--- config.mk ---
export PLATFORM = asap7
export DESIGN_NAME = bcd_seq_conv
export DESIGN_NICKNAME = d
export VERILOG_FILES = /design/src/rtl/bcd_pkg.sv /design/src/rtl/bcd_add3.sv /design/src/rtl/bcd_seq_conv.sv
export SDC_FILE = /design/constraint.sdc
export NUM_CORES = 1
export LEC_CHECK = 0
export ABC_AREA = 1
export BUFFER_PORTS_ARGS = -buffer_cell BUFx4_ASAP7_75t_R
export CORE_MARGIN = 2
export CORE_UTILIZATION = 25
export CORNER = BC
export CTS_CLUSTER_SIZE = 25
export DETAILED_ROUTE_END_ITERATION = 6
export SETUP_SLACK_MARGIN = 5.0
export SLEW_MARGIN = 30
export SYNTH_ARGS = -nofsm -noshare
export SYNTH_HDL_FRONTEND = slang
export SYNTH_HIERARCHICAL = 1
export SYNTH_MINIMUM_KEEP_SIZE = 0
export SYNTH_SLANG_ARGS = --single-unit
--- constraint.sdc ---
# times in ps, capacitances in fF
create_clock -name Clk -period 468 [get_ports Clk]
set_input_delay 93.6 -clock Clk [delete_from_list [all_inputs] [get_ports Clk]]
set_output_delay 93.6 -clock Clk [all_outputs]
set_load 10 [all_outputs]
--- src/rtl/bcd_pkg.sv ---
// Shared definitions for the sequential binary-to-BCD converter:
// FSM state encoding and the digit-count helper for a W-bit input.
package bcd_pkg;

  typedef enum logic [1:0] {
    ST_IDLE   = 2'd0,
    ST_SHIFT  = 2'd1,
    ST_FINISH = 2'd2
  } state_t;

  // Smallest digit count n with 10^n > 2^w - 1.
  function automatic int ndig_for(input int w);
    logic [127:0] lim;
    logic [127:0] p;
    int           n;
    lim = (128'd1 << w) - 128'd1;
    p   = 128'd1;
    n   = 0;
    while (p <= lim) begin
      p = p * 128'd10;
      n++;
    end
    return n;
  endfunction

endpackage

--- src/rtl/bcd_add3.sv ---
// Double-dabble digit adjust: adds 3 to a BCD digit that is 5 or more.
// Ports: d = digit in, q = adjusted digit out (combinational).
module bcd_add3
  import bcd_pkg::*;
(
  input  logic [3:0] d,
  output logic [3:0] q
);

  assign q = (d >= 4'd5) ? d + 4'd3 : d;

endmodule

--- src/rtl/bcd_seq_conv.sv ---
// Sequential binary-to-BCD converter, shift-and-add-3, one bit per clock.
// Ports: Clk/Rst (sync high), Start+Bin in; Busy, Done pulse, Bcd, Neg out.
module bcd_seq_conv
  import bcd_pkg::*;
#(
  parameter int W      = 32,
  parameter int NDIG   = ndig_for(W),
  parameter bit SIGNED = 1'b1
) (
  input  logic              Clk,
  input  logic              Rst,
  input  logic              Start,
  input  logic [W-1:0]      Bin,
  output logic              Busy,
  output logic              Done,
  output logic [4*NDIG-1:0] Bcd,
  output logic              Neg
);

  localparam int            CW      = (W > 1) ? $clog2(W) : 1;
  localparam logic [CW-1:0] CNT_TOP = CW'(W - 1);

  if (NDIG < ndig_for(W)) begin : g_ndig_check
    $fatal(1, "bcd_seq_conv: NDIG too small to hold 2^W-1");
  end

  state_t              state;
  state_t              state_nxt;
  logic [CW-1:0]       cnt;
  logic [W-1:0]        shreg;
  logic [4*NDIG-1:0]   acc;
  logic [4*NDIG-1:0]   adj;
  logic                sign;
  logic                in_neg;
  logic [W-1:0]        mag;

  // Magnitude in W bits: -2^(W-1) maps onto itself, which reads
  // correctly as the unsigned value 2^(W-1).
  assign in_neg = SIGNED && Bin[W-1];
  assign mag    = in_neg ? W'(-Bin) : Bin;

  for (genvar i = 0; i < NDIG; i++) begin : g_dig
    bcd_add3 u_add3 (
      .d (acc[4*i +: 4]),
      .q (adj[4*i +: 4])
    );
  end

  assign Busy = (state != ST_IDLE);

  always_comb begin
    state_nxt = state;
    unique case (state)
      ST_IDLE:   if (Start) state_nxt = ST_SHIFT;
      ST_SHIFT:  if (cnt == '0) state_nxt = ST_FINISH;
      ST_FINISH: state_nxt = ST_IDLE;
      default:   state_nxt = ST_IDLE;
    endcase
  end

  always_ff @(posedge Clk) begin
    if (Rst) state <= ST_IDLE;
    else     state <= state_nxt;
  end

  always_ff @(posedge Clk) begin
    if (Rst) begin
      cnt   <= '0;
      shreg <= '0;
      acc   <= '0;
      sign  <= 1'b0;
      Bcd   <= '0;
      Neg   <= 1'b0;
      Done  <= 1'b0;
    end else begin
      Done <= 1'b0;
      unique case (state)
        ST_IDLE: begin
          if (Start) begin
            shreg <= mag;
            sign  <= in_neg;
            acc   <= '0;
            cnt   <= CNT_TOP;
          end
        end
        ST_SHIFT: begin
          // Adjusted digits and the binary word shift left as one register.
          acc   <= {adj[4*NDIG-2:0], shreg[W-1]};
          shreg <= {shreg[W-2:0], 1'b0};
          if (cnt != '0) cnt <= cnt - 1'b1;
        end
        ST_FINISH: begin
          Bcd  <= acc;
          Neg  <= sign;
          Done <= 1'b1;
        end
        default: ;
      endcase
    end
  end

endmodule

==> impl_results.md, run 1 <==
* GRT Util Overall at 0.0418
* Combinational Power Share at 0.198
* Detailed router's first-iteration violation count at 249
* Vias at 7332
* Power, Total at 1150 uW
* Root Driver: BUFx4
* Num CTS Buffers at 17
* I/O Buffers at 77
* Final Net Count at 998
* Max frequency at 3.51 GHz
* H-tree Lvls at 4
* Slowest cell on crit path: INVx2
* Clock Latency Late Sink at 63 ps
* Pre-CTS setup slack at 174 ps
* Die H at 24.9 um
* Switching share of power at 0.304
* Avg Cell Area, Syn at 0.119 um2
* First-pass GRT wire length at 3.39 mm
* HP Class: flip-flop to flip-flop
* Internal Power at 800 uW
* Critical Path RT at 517 ps
* Vias per cell at 6.50
* Cell area after synthesis at 110 um2
* Starting Density at 0.256
* ANT nets after route at 0
* Period utilization at 0.609
* Post-CTS Setup Repair Bufs at 0
* Final Hold Viols at 0
* Largest net degree at the start of global routing at 93
* Share of cells above drive strength 1 at 0.260
* GRT overflow at 0
* M3 wire length at 944 um
* FILL cells at 1937
* # DRC at 0
* Cell family with most CP delay: simple AND/OR/NAND/NOR gates
* VDD IR max at 2480 uV
* Final setup fails at 0
* Routed len/inst at 1.88 um
* Crit path DAT at 335 ps
* Ant. Diodes at 0
* Max clock buf depth at 2
* Area Growth Syn to Fin at 12.5%
* Core area at 428 um2
* Crit path launch: state[1]
* Final WS setup at 183 ps
* Crit path max fanout at 42
* Ys Warns at 42
* Routed Wire Length at 2.12 mm
* Cells after Synth at 919
* PD cells at 9330 nW/um2
* Fin crit period at 285 ps
* Skew final at 5.06 ps
* Sequential Power Share at 0.382
* Worst Setup Path Type: flip-flop to flip-flop
* Beginning of the worst hold path: cnt[1]
* CP Buf/Inv Count at 2
* Maxcap violations at 0
* Slew Limit Fails at 0
* Outcome: complete, no violations
* Post-CTS Hold Fix Bufs at 0
* Num rows at 76
* Vias in the first global route at 6665
* P_leak at 0.0762 uW
* Cts repair resizes at 0
* Unrepaired setup endpoints after global routing: false
* CP cell instances: INVx2 -> NOR2x2 -> INVx2 -> AO21x1 -> AND2x2 -> AO21x1 -> AOI21x1
* Worst-margin pin slew at 186 ps
* M4 WL post-DR at 181 um
* Setup TNS at 0 ps
* CTS tree: built
* Slowest Stage Delay on Critical Path at 59 ps
* Startpoint types: flip-flop
* Die W at 24.9 um
* Top Ports at 78
* Critical R2R Launch: state[1]
* Crit. End Element: flip-flop
* Wl on M2 at 966 um
* Synth Net Count at 954
* Slew headroom at 0.420
* Reg clk slew, reported paths at 12 ps
* Clk pwr share at 0.420
* Initial DRT Pass Iterations at 4
* Die area at 622 um2
* Post-DP HPWL at 1.51 mm
* Gpl congestion at 0.520
* Clock sink total at 122
* P_sw at 350 uW
worst reg2reg max path, stage by stage (launching register included):
cell	delay, ps
DFFHQNx1	48
INVx2	15
NOR2x2	57
INVx2	63
AO21x1	31
AND2x2	25
AO21x1	24
AOI21x1	10
registers in the layout, indices dropped and copies added (netlist names):
register and count:
Bcd 40, acc 40, shreg 32, cnt 5, state 2, Done 1
Neg 1, sign 1
final timing paths:
kind             to  cells past startpoint  slack [ps]
min reg2reg  cnt[1]                      1          40
max reg2reg  cnt[0]                      7         183
min          cnt[1]                      1          40
max          cnt[0]                      7         183
cells in the final DEF (no fill, tap or decap), types with 20 or more instances in the layout:
cell type,count
AO21x1,47
BUFx4,78
AOI21x1,60
OAI21x1,58
OA211x2,41
AO32x1,41
NAND2x1,119
NOR2x1,54
DFFHQNx1,122
INVx1,170
AND2x2,51
AOI211x1,20
final cells by class:
type | instances | area, um2 | share of cell area
Timing Repair Buffer | 82 | 8.41 | 0.0682
Inverter | 176 | 7.87 | 0.0639
Multi-Input combinational cell | 564 | 61.0 | 0.495
Clock inverter | 12 | 1.66 | 0.0135
Clock buffer | 20 | 4.32 | 0.0350
Tap cell | 152 | 4.43 | 0.0360
Sequential cell | 122 | 35.6 | 0.289
power by group through the flow:
stage               logic [uW]  registers [uW]  clock network, uW
global route               240             440                504
global placement           228             452                  0
finish                     228             439                483
detailed placement         229             452                  0
floorplan                  192             450                  0
CTS                        230             440                488
per-stage QoR:
stage           util  instances  hold slack [ps]  instance area, um2
2_1_floorplan      -        919             38.0                 110
3_3_place_gp   0.274       1096             39.2                 117
3_5_place_dp   0.274       1096             39.8                 117
4_1_cts        0.288       1128             39.6                 123
5_1_grt        0.288       1128             41.6                 123
6_report       0.288       1128             39.7                 123
layer usage:
metal / share of wire / GRT usage
M7: 0 / 0
M4: 0.085 / 0.0187
M2: 0.45 / 0.106
M6: 0 / 0
M3: 0.44 / 0.0721
M5: 0.015 / 0.00876
Note: power is estimated with default switching activity, not from simulation.
==> run 2, diff against run 1 <==
Clock period 468 ps to 261 ps, I/O delays scaled along.
==> impl_results.md, run 2 (same netlist as run 1, synthesis figures left out) <==
* M4 WL post-DR at 188 um
* Period utilization at 0.888
* CTS tree: built
* Outcome: complete, no violations
* Top flop regs: Bcd (40), acc (40), shreg (32)
* Commonest non-fill, non-tap cell in the layout: INVx1
* Wl on M2 at 932 um
* Placed Area at 118 um2
* VDD IR max at 7130 uV
* WHS at 18.1 ps
* Unrepaired setup endpoints after global routing: false
* Vias in the first global route at 6787
* Slowest Stage Delay on Critical Path at 54 ps
* Vias per cell at 6.42
* Clock Latency Late Sink at 65 ps
* P_leak at 0.0779 uW
* Vias at 7301
* Fin util at 0.293
* Share of cells above drive strength 1 at 0.267
* Starting Density at 0.256
* Sequential cell area at 35.6 um2
* Final Hold Viols at 0
* ANT nets after route at 0
* Crit path max fanout at 4
* Worst-margin pin slew at 115 ps
* GRT Util Overall at 0.0419
* Reg clk slew, reported paths at 13 ps
* Crit path DAT at 180 ps
* Area Growth Syn to Fin at 14.5%
* Num rows at 76
* Pre-CTS setup slack at 47.0 ps
* Die area at 622 um2
* Post-CTS Setup Repair Bufs at 0
* Skew final at 5.38 ps
* Routed Wire Length at 2.10 mm
* Slew Limit Fails at 0
* Startpoint types: flip-flop
* Most frequent cells in the layout: 170 x INVx1, 122 x DFFHQNx1, 119 x NAND2x1
* Flop-to-flop setup slack at 47 ps
* Final Cell Area at 125 um2
* Final Net Count at 1007
* Final WS setup at 29.2 ps
* Maxcap violations at 0
* Largest net degree at the start of global routing at 66
* Slowest cell on crit path: DFFHQNx1
* Slew headroom at 0.639
* Footprint of the multi-input gates at 61.0 um2
* Max clock buf depth at 2
* Max frequency at 4.31 GHz
* Post-CTS Hold Fix Bufs at 0
* HP Class: input pin to flip-flop
* Fin crit period at 232 ps
* M3 wire length at 940 um
* Ant. Diodes at 0
* # DRC at 0
* GRT overflow at 0
* H-tree Lvls at 4
* Clock sink total at 122
* Final setup fails at 0
* Top Ports at 78
* Gpl congestion at 0.529
* Crit path launch: state[0]
* First-pass GRT wire length at 3.43 mm
* Critical R2R Launch: state[1]
* Num CTS Buffers at 17
* Critical Path RT at 209 ps
* PD cells at 17100 nW/um2
* Initial DRT Pass Iterations at 3
* FILL cells at 1885
* Die H at 24.9 um
* Cts repair resizes at 0
* Setup TNS at 0 ps
* Die W at 24.9 um
* Beginning of the worst hold path: Bin[22]
* Detailed router's first-iteration violation count at 161
* Worst Setup Path Type: flip-flop to output port
* Routed len/inst at 1.85 um
* Crit. End Element: output port
* CP cell instances: AND2x2 -> INVx1 -> BUFx4
* Core area at 428 um2
* I/O Buffers at 77
* Root Driver: BUFx4
* Post-DP HPWL at 1.53 mm
run 2: changes by cell type in the layout (fill, tap and decap cells not counted), sizes merged:
cell	before	now
BUF	102	112
CKINVDC	2	5
INV	186	182
run 2: report_power, final:
| part | total (uW) | leakage [uW] | internal, uW | switching, uW |
|---|---|---|---|---|
| registers | 787 | 0.0200 | 765 | 21.9 |
| logic | 411 | 0.0521 | 165 | 246 |
| clock network | 952 | 0.00586 | 579 | 374 |
run 2: layout make-up:
type,count,area share
clock buffers,21,0.0392
clock inverters,11,0.0184
inverters,176,0.0628
multi-input cells,564,0.486
flip-flops and latches,122,0.284
well taps,152,0.0353
repair buffers,91,0.0743
run 2: critical path, delay by kind of cell (launching register included):
family | cells | cell delay (ps)
flops | 1 | 54
simple gates | 1 | 26
buf+inv | 2 | 35
run 2: path summary, 6_finish.rpt:
path | to | cells past startpoint
setup / recovery | Busy | 3
hold / removal | shreg[22] | 4
setup reg to reg | shreg[31] | 7
hold reg to reg | cnt[1] | 1
run 2: stage by stage:
stage | std cells | power (uW)
finish | 1137 | 2150
CTS | 1137 | 2170
detailed placement | 1105 | 1220
global route | 1137 | 2210
global placement | 1105 | 1220
floorplan | 919 | 1150
run 2: metal layers:
| metal | GRT usage | part of all wire |
|---|---|---|
| M5 | 0.00908 | 0.018 |
| M6 | 0 | 0 |
| M3 | 0.0755 | 0.45 |
| M4 | 0.0197 | 0.090 |
| M2 | 0.101 | 0.44 |
| M7 | 0 | 0 |
==> run 3, diff against run 2 <==
Settings changed: CORE_ASPECT_RATIO set to 1.4.
==> impl_results.md, run 3 (same netlist as run 1, synthesis figures left out) <==
* Outcome: complete, no violations
* Skew final at 8.30 ps
* Top flop regs: Bcd (40), acc (40), shreg (32)
* GRT Util Overall at 0.0413
* Vias in the first global route at 6941
* HP Class: input pin to flip-flop
* Wl on M2 at 869 um
* Gpl congestion at 0.508
* Clock sink total at 122
* Final Net Count at 1007
* Setup TNS at 0 ps
* Crit path max fanout at 41
* GRT overflow at 0
* Clock Latency Late Sink at 62 ps
* Reg2reg end: acc[37]
* Die W at 21.7 um
* # DRC at 0
* H-tree Lvls at 4
* Beginning of the worst hold path: Bin[22]
* Worst Setup Path Type: flip-flop to flip-flop
* Period utilization at 0.895
* Maxcap violations at 0
* CP cell instances: INVx2 -> NOR2x2 -> BUFx6f -> AND2x2 -> AO32x1
* FILL cells at 1930
* Routed Wire Length at 2.09 mm
* Max frequency at 4.28 GHz
* Num CTS Buffers at 17
* Slew Limit Fails at 0
* Top Ports at 78
* Final Cell Area at 127 um2
* Starting Density at 0.253
* Unrepaired setup endpoints after global routing: false
* Pre-CTS setup slack at 33.5 ps
* Hold worst-path end: shreg[22]
* Commonest non-fill, non-tap cell in the layout: INVx1
* P_leak at 0.0796 uW
* ANT nets after route at 0
* Root Driver: BUFx8
* Die H at 28.8 um
* Initial DRT Pass Iterations at 2
* Die area at 624 um2
* Crit path DAT at 285 ps
* Post-CTS Setup Repair Bufs at 0
* Share of cells above drive strength 1 at 0.267
* Detailed router's first-iteration violation count at 144
* Startpoint types: flip-flop
* Core area at 433 um2
* Slowest Stage Delay on Critical Path at 47 ps
* WHS at 23.7 ps
* Fin util at 0.293
* Crit. End Element: flip-flop
* Final WS setup at 27.3 ps
* Post-CTS Hold Fix Bufs at 0
* Slowest cell on crit path: DFFHQNx1
* Slew headroom at 0.624
* Final setup fails at 0
* Final Hold Viols at 0
* Flop-to-flop setup slack at 27 ps
* Cell family with most CP delay: simple AND/OR/NAND/NOR gates
* Area Growth Syn to Fin at 15.8%
* Vias at 7323
* CP Buf/Inv Count at 2
* M3 wire length at 1.04 mm
* Post-DP HPWL at 1.55 mm
* Critical Path RT at 312 ps
* Register-to-Register Path Depth at 5
* Num rows at 91
* Vias per cell at 6.28
* Ant. Diodes at 0
* Worst-margin pin slew at 120 ps
* First-pass GRT wire length at 3.40 mm
* Placed Area at 119 um2
* Largest net degree at the start of global routing at 53
* VDD IR max at 7200 uV
* Cts repair resizes at 0
* Routed len/inst at 1.79 um
* Hold depth at 4
* I/O Buffers at 77
* Fin crit period at 234 ps
* CTS tree: built
* Critical R2R Launch: state[1]
* Most frequent cells in the layout: 170 x INVx1, 122 x DFFHQNx1, 119 x NAND2x1
* Max clock buf depth at 2
* Reg clk slew, reported paths at 11 ps
* PD cells at 18300 nW/um2
* M4 WL post-DR at 128 um
[run 3: worst max-delay path by stage]
stage                        start       end  slack [ps]  cells past startpoint
after floorplan             Bin[4]  shreg[9]          77                      8
after global placement    state[1]   acc[31]          36                      5
after detailed placement  state[1]   acc[34]          34                      5
after CTS                 state[1]   acc[37]          36                      5
after global routing      state[1]   acc[25]          18                      5
final                     state[1]   acc[37]          27                      5
[run 3: tightest hold or removal path, delay by kind of cell]
family	cells	cell delay, ps
buffers and inverters	1	16
AOI/OAI and AO/OA	3	24
[run 3: area by class of cell]
cell class,instances,area (um2),area share
Clock inverter,10,1.14,0.00896
Inverter,176,7.87,0.0621
Timing Repair Buffer,91,9.43,0.0744
Multi-Input combinational cell,564,61.0,0.481
Tap cell,182,5.31,0.0418
Clock buffer,22,6.52,0.0514
Sequential cell,122,35.6,0.280
[run 3: power by group]
group / leakage [uW] / total (uW) / switching, uW / internal, uW
Sequential: 0.0200 / 790 / 22.0 / 768
Clock: 0.00727 / 1130 / 382 / 743
Combinational: 0.0523 / 411 / 244 / 167
[run 3: through the flow]
step | instances | power [uW]
2_1_floorplan | 919 | 1150
3_3_place_gp | 1135 | 1220
3_5_place_dp | 1135 | 1220
4_1_cts | 1167 | 2350
5_1_grt | 1167 | 2400
6_report | 1167 | 2330
[run 3: metal layers]
metal	up-vias	GRT usage	part of all wire
M3	248	0.0836	0.50
M4	33	0.0153	0.061
M6	0	0	0
M5	0	0.0140	0.025
M2	3967	0.0880	0.42
M1	3075	-	-
M7	-	0	0
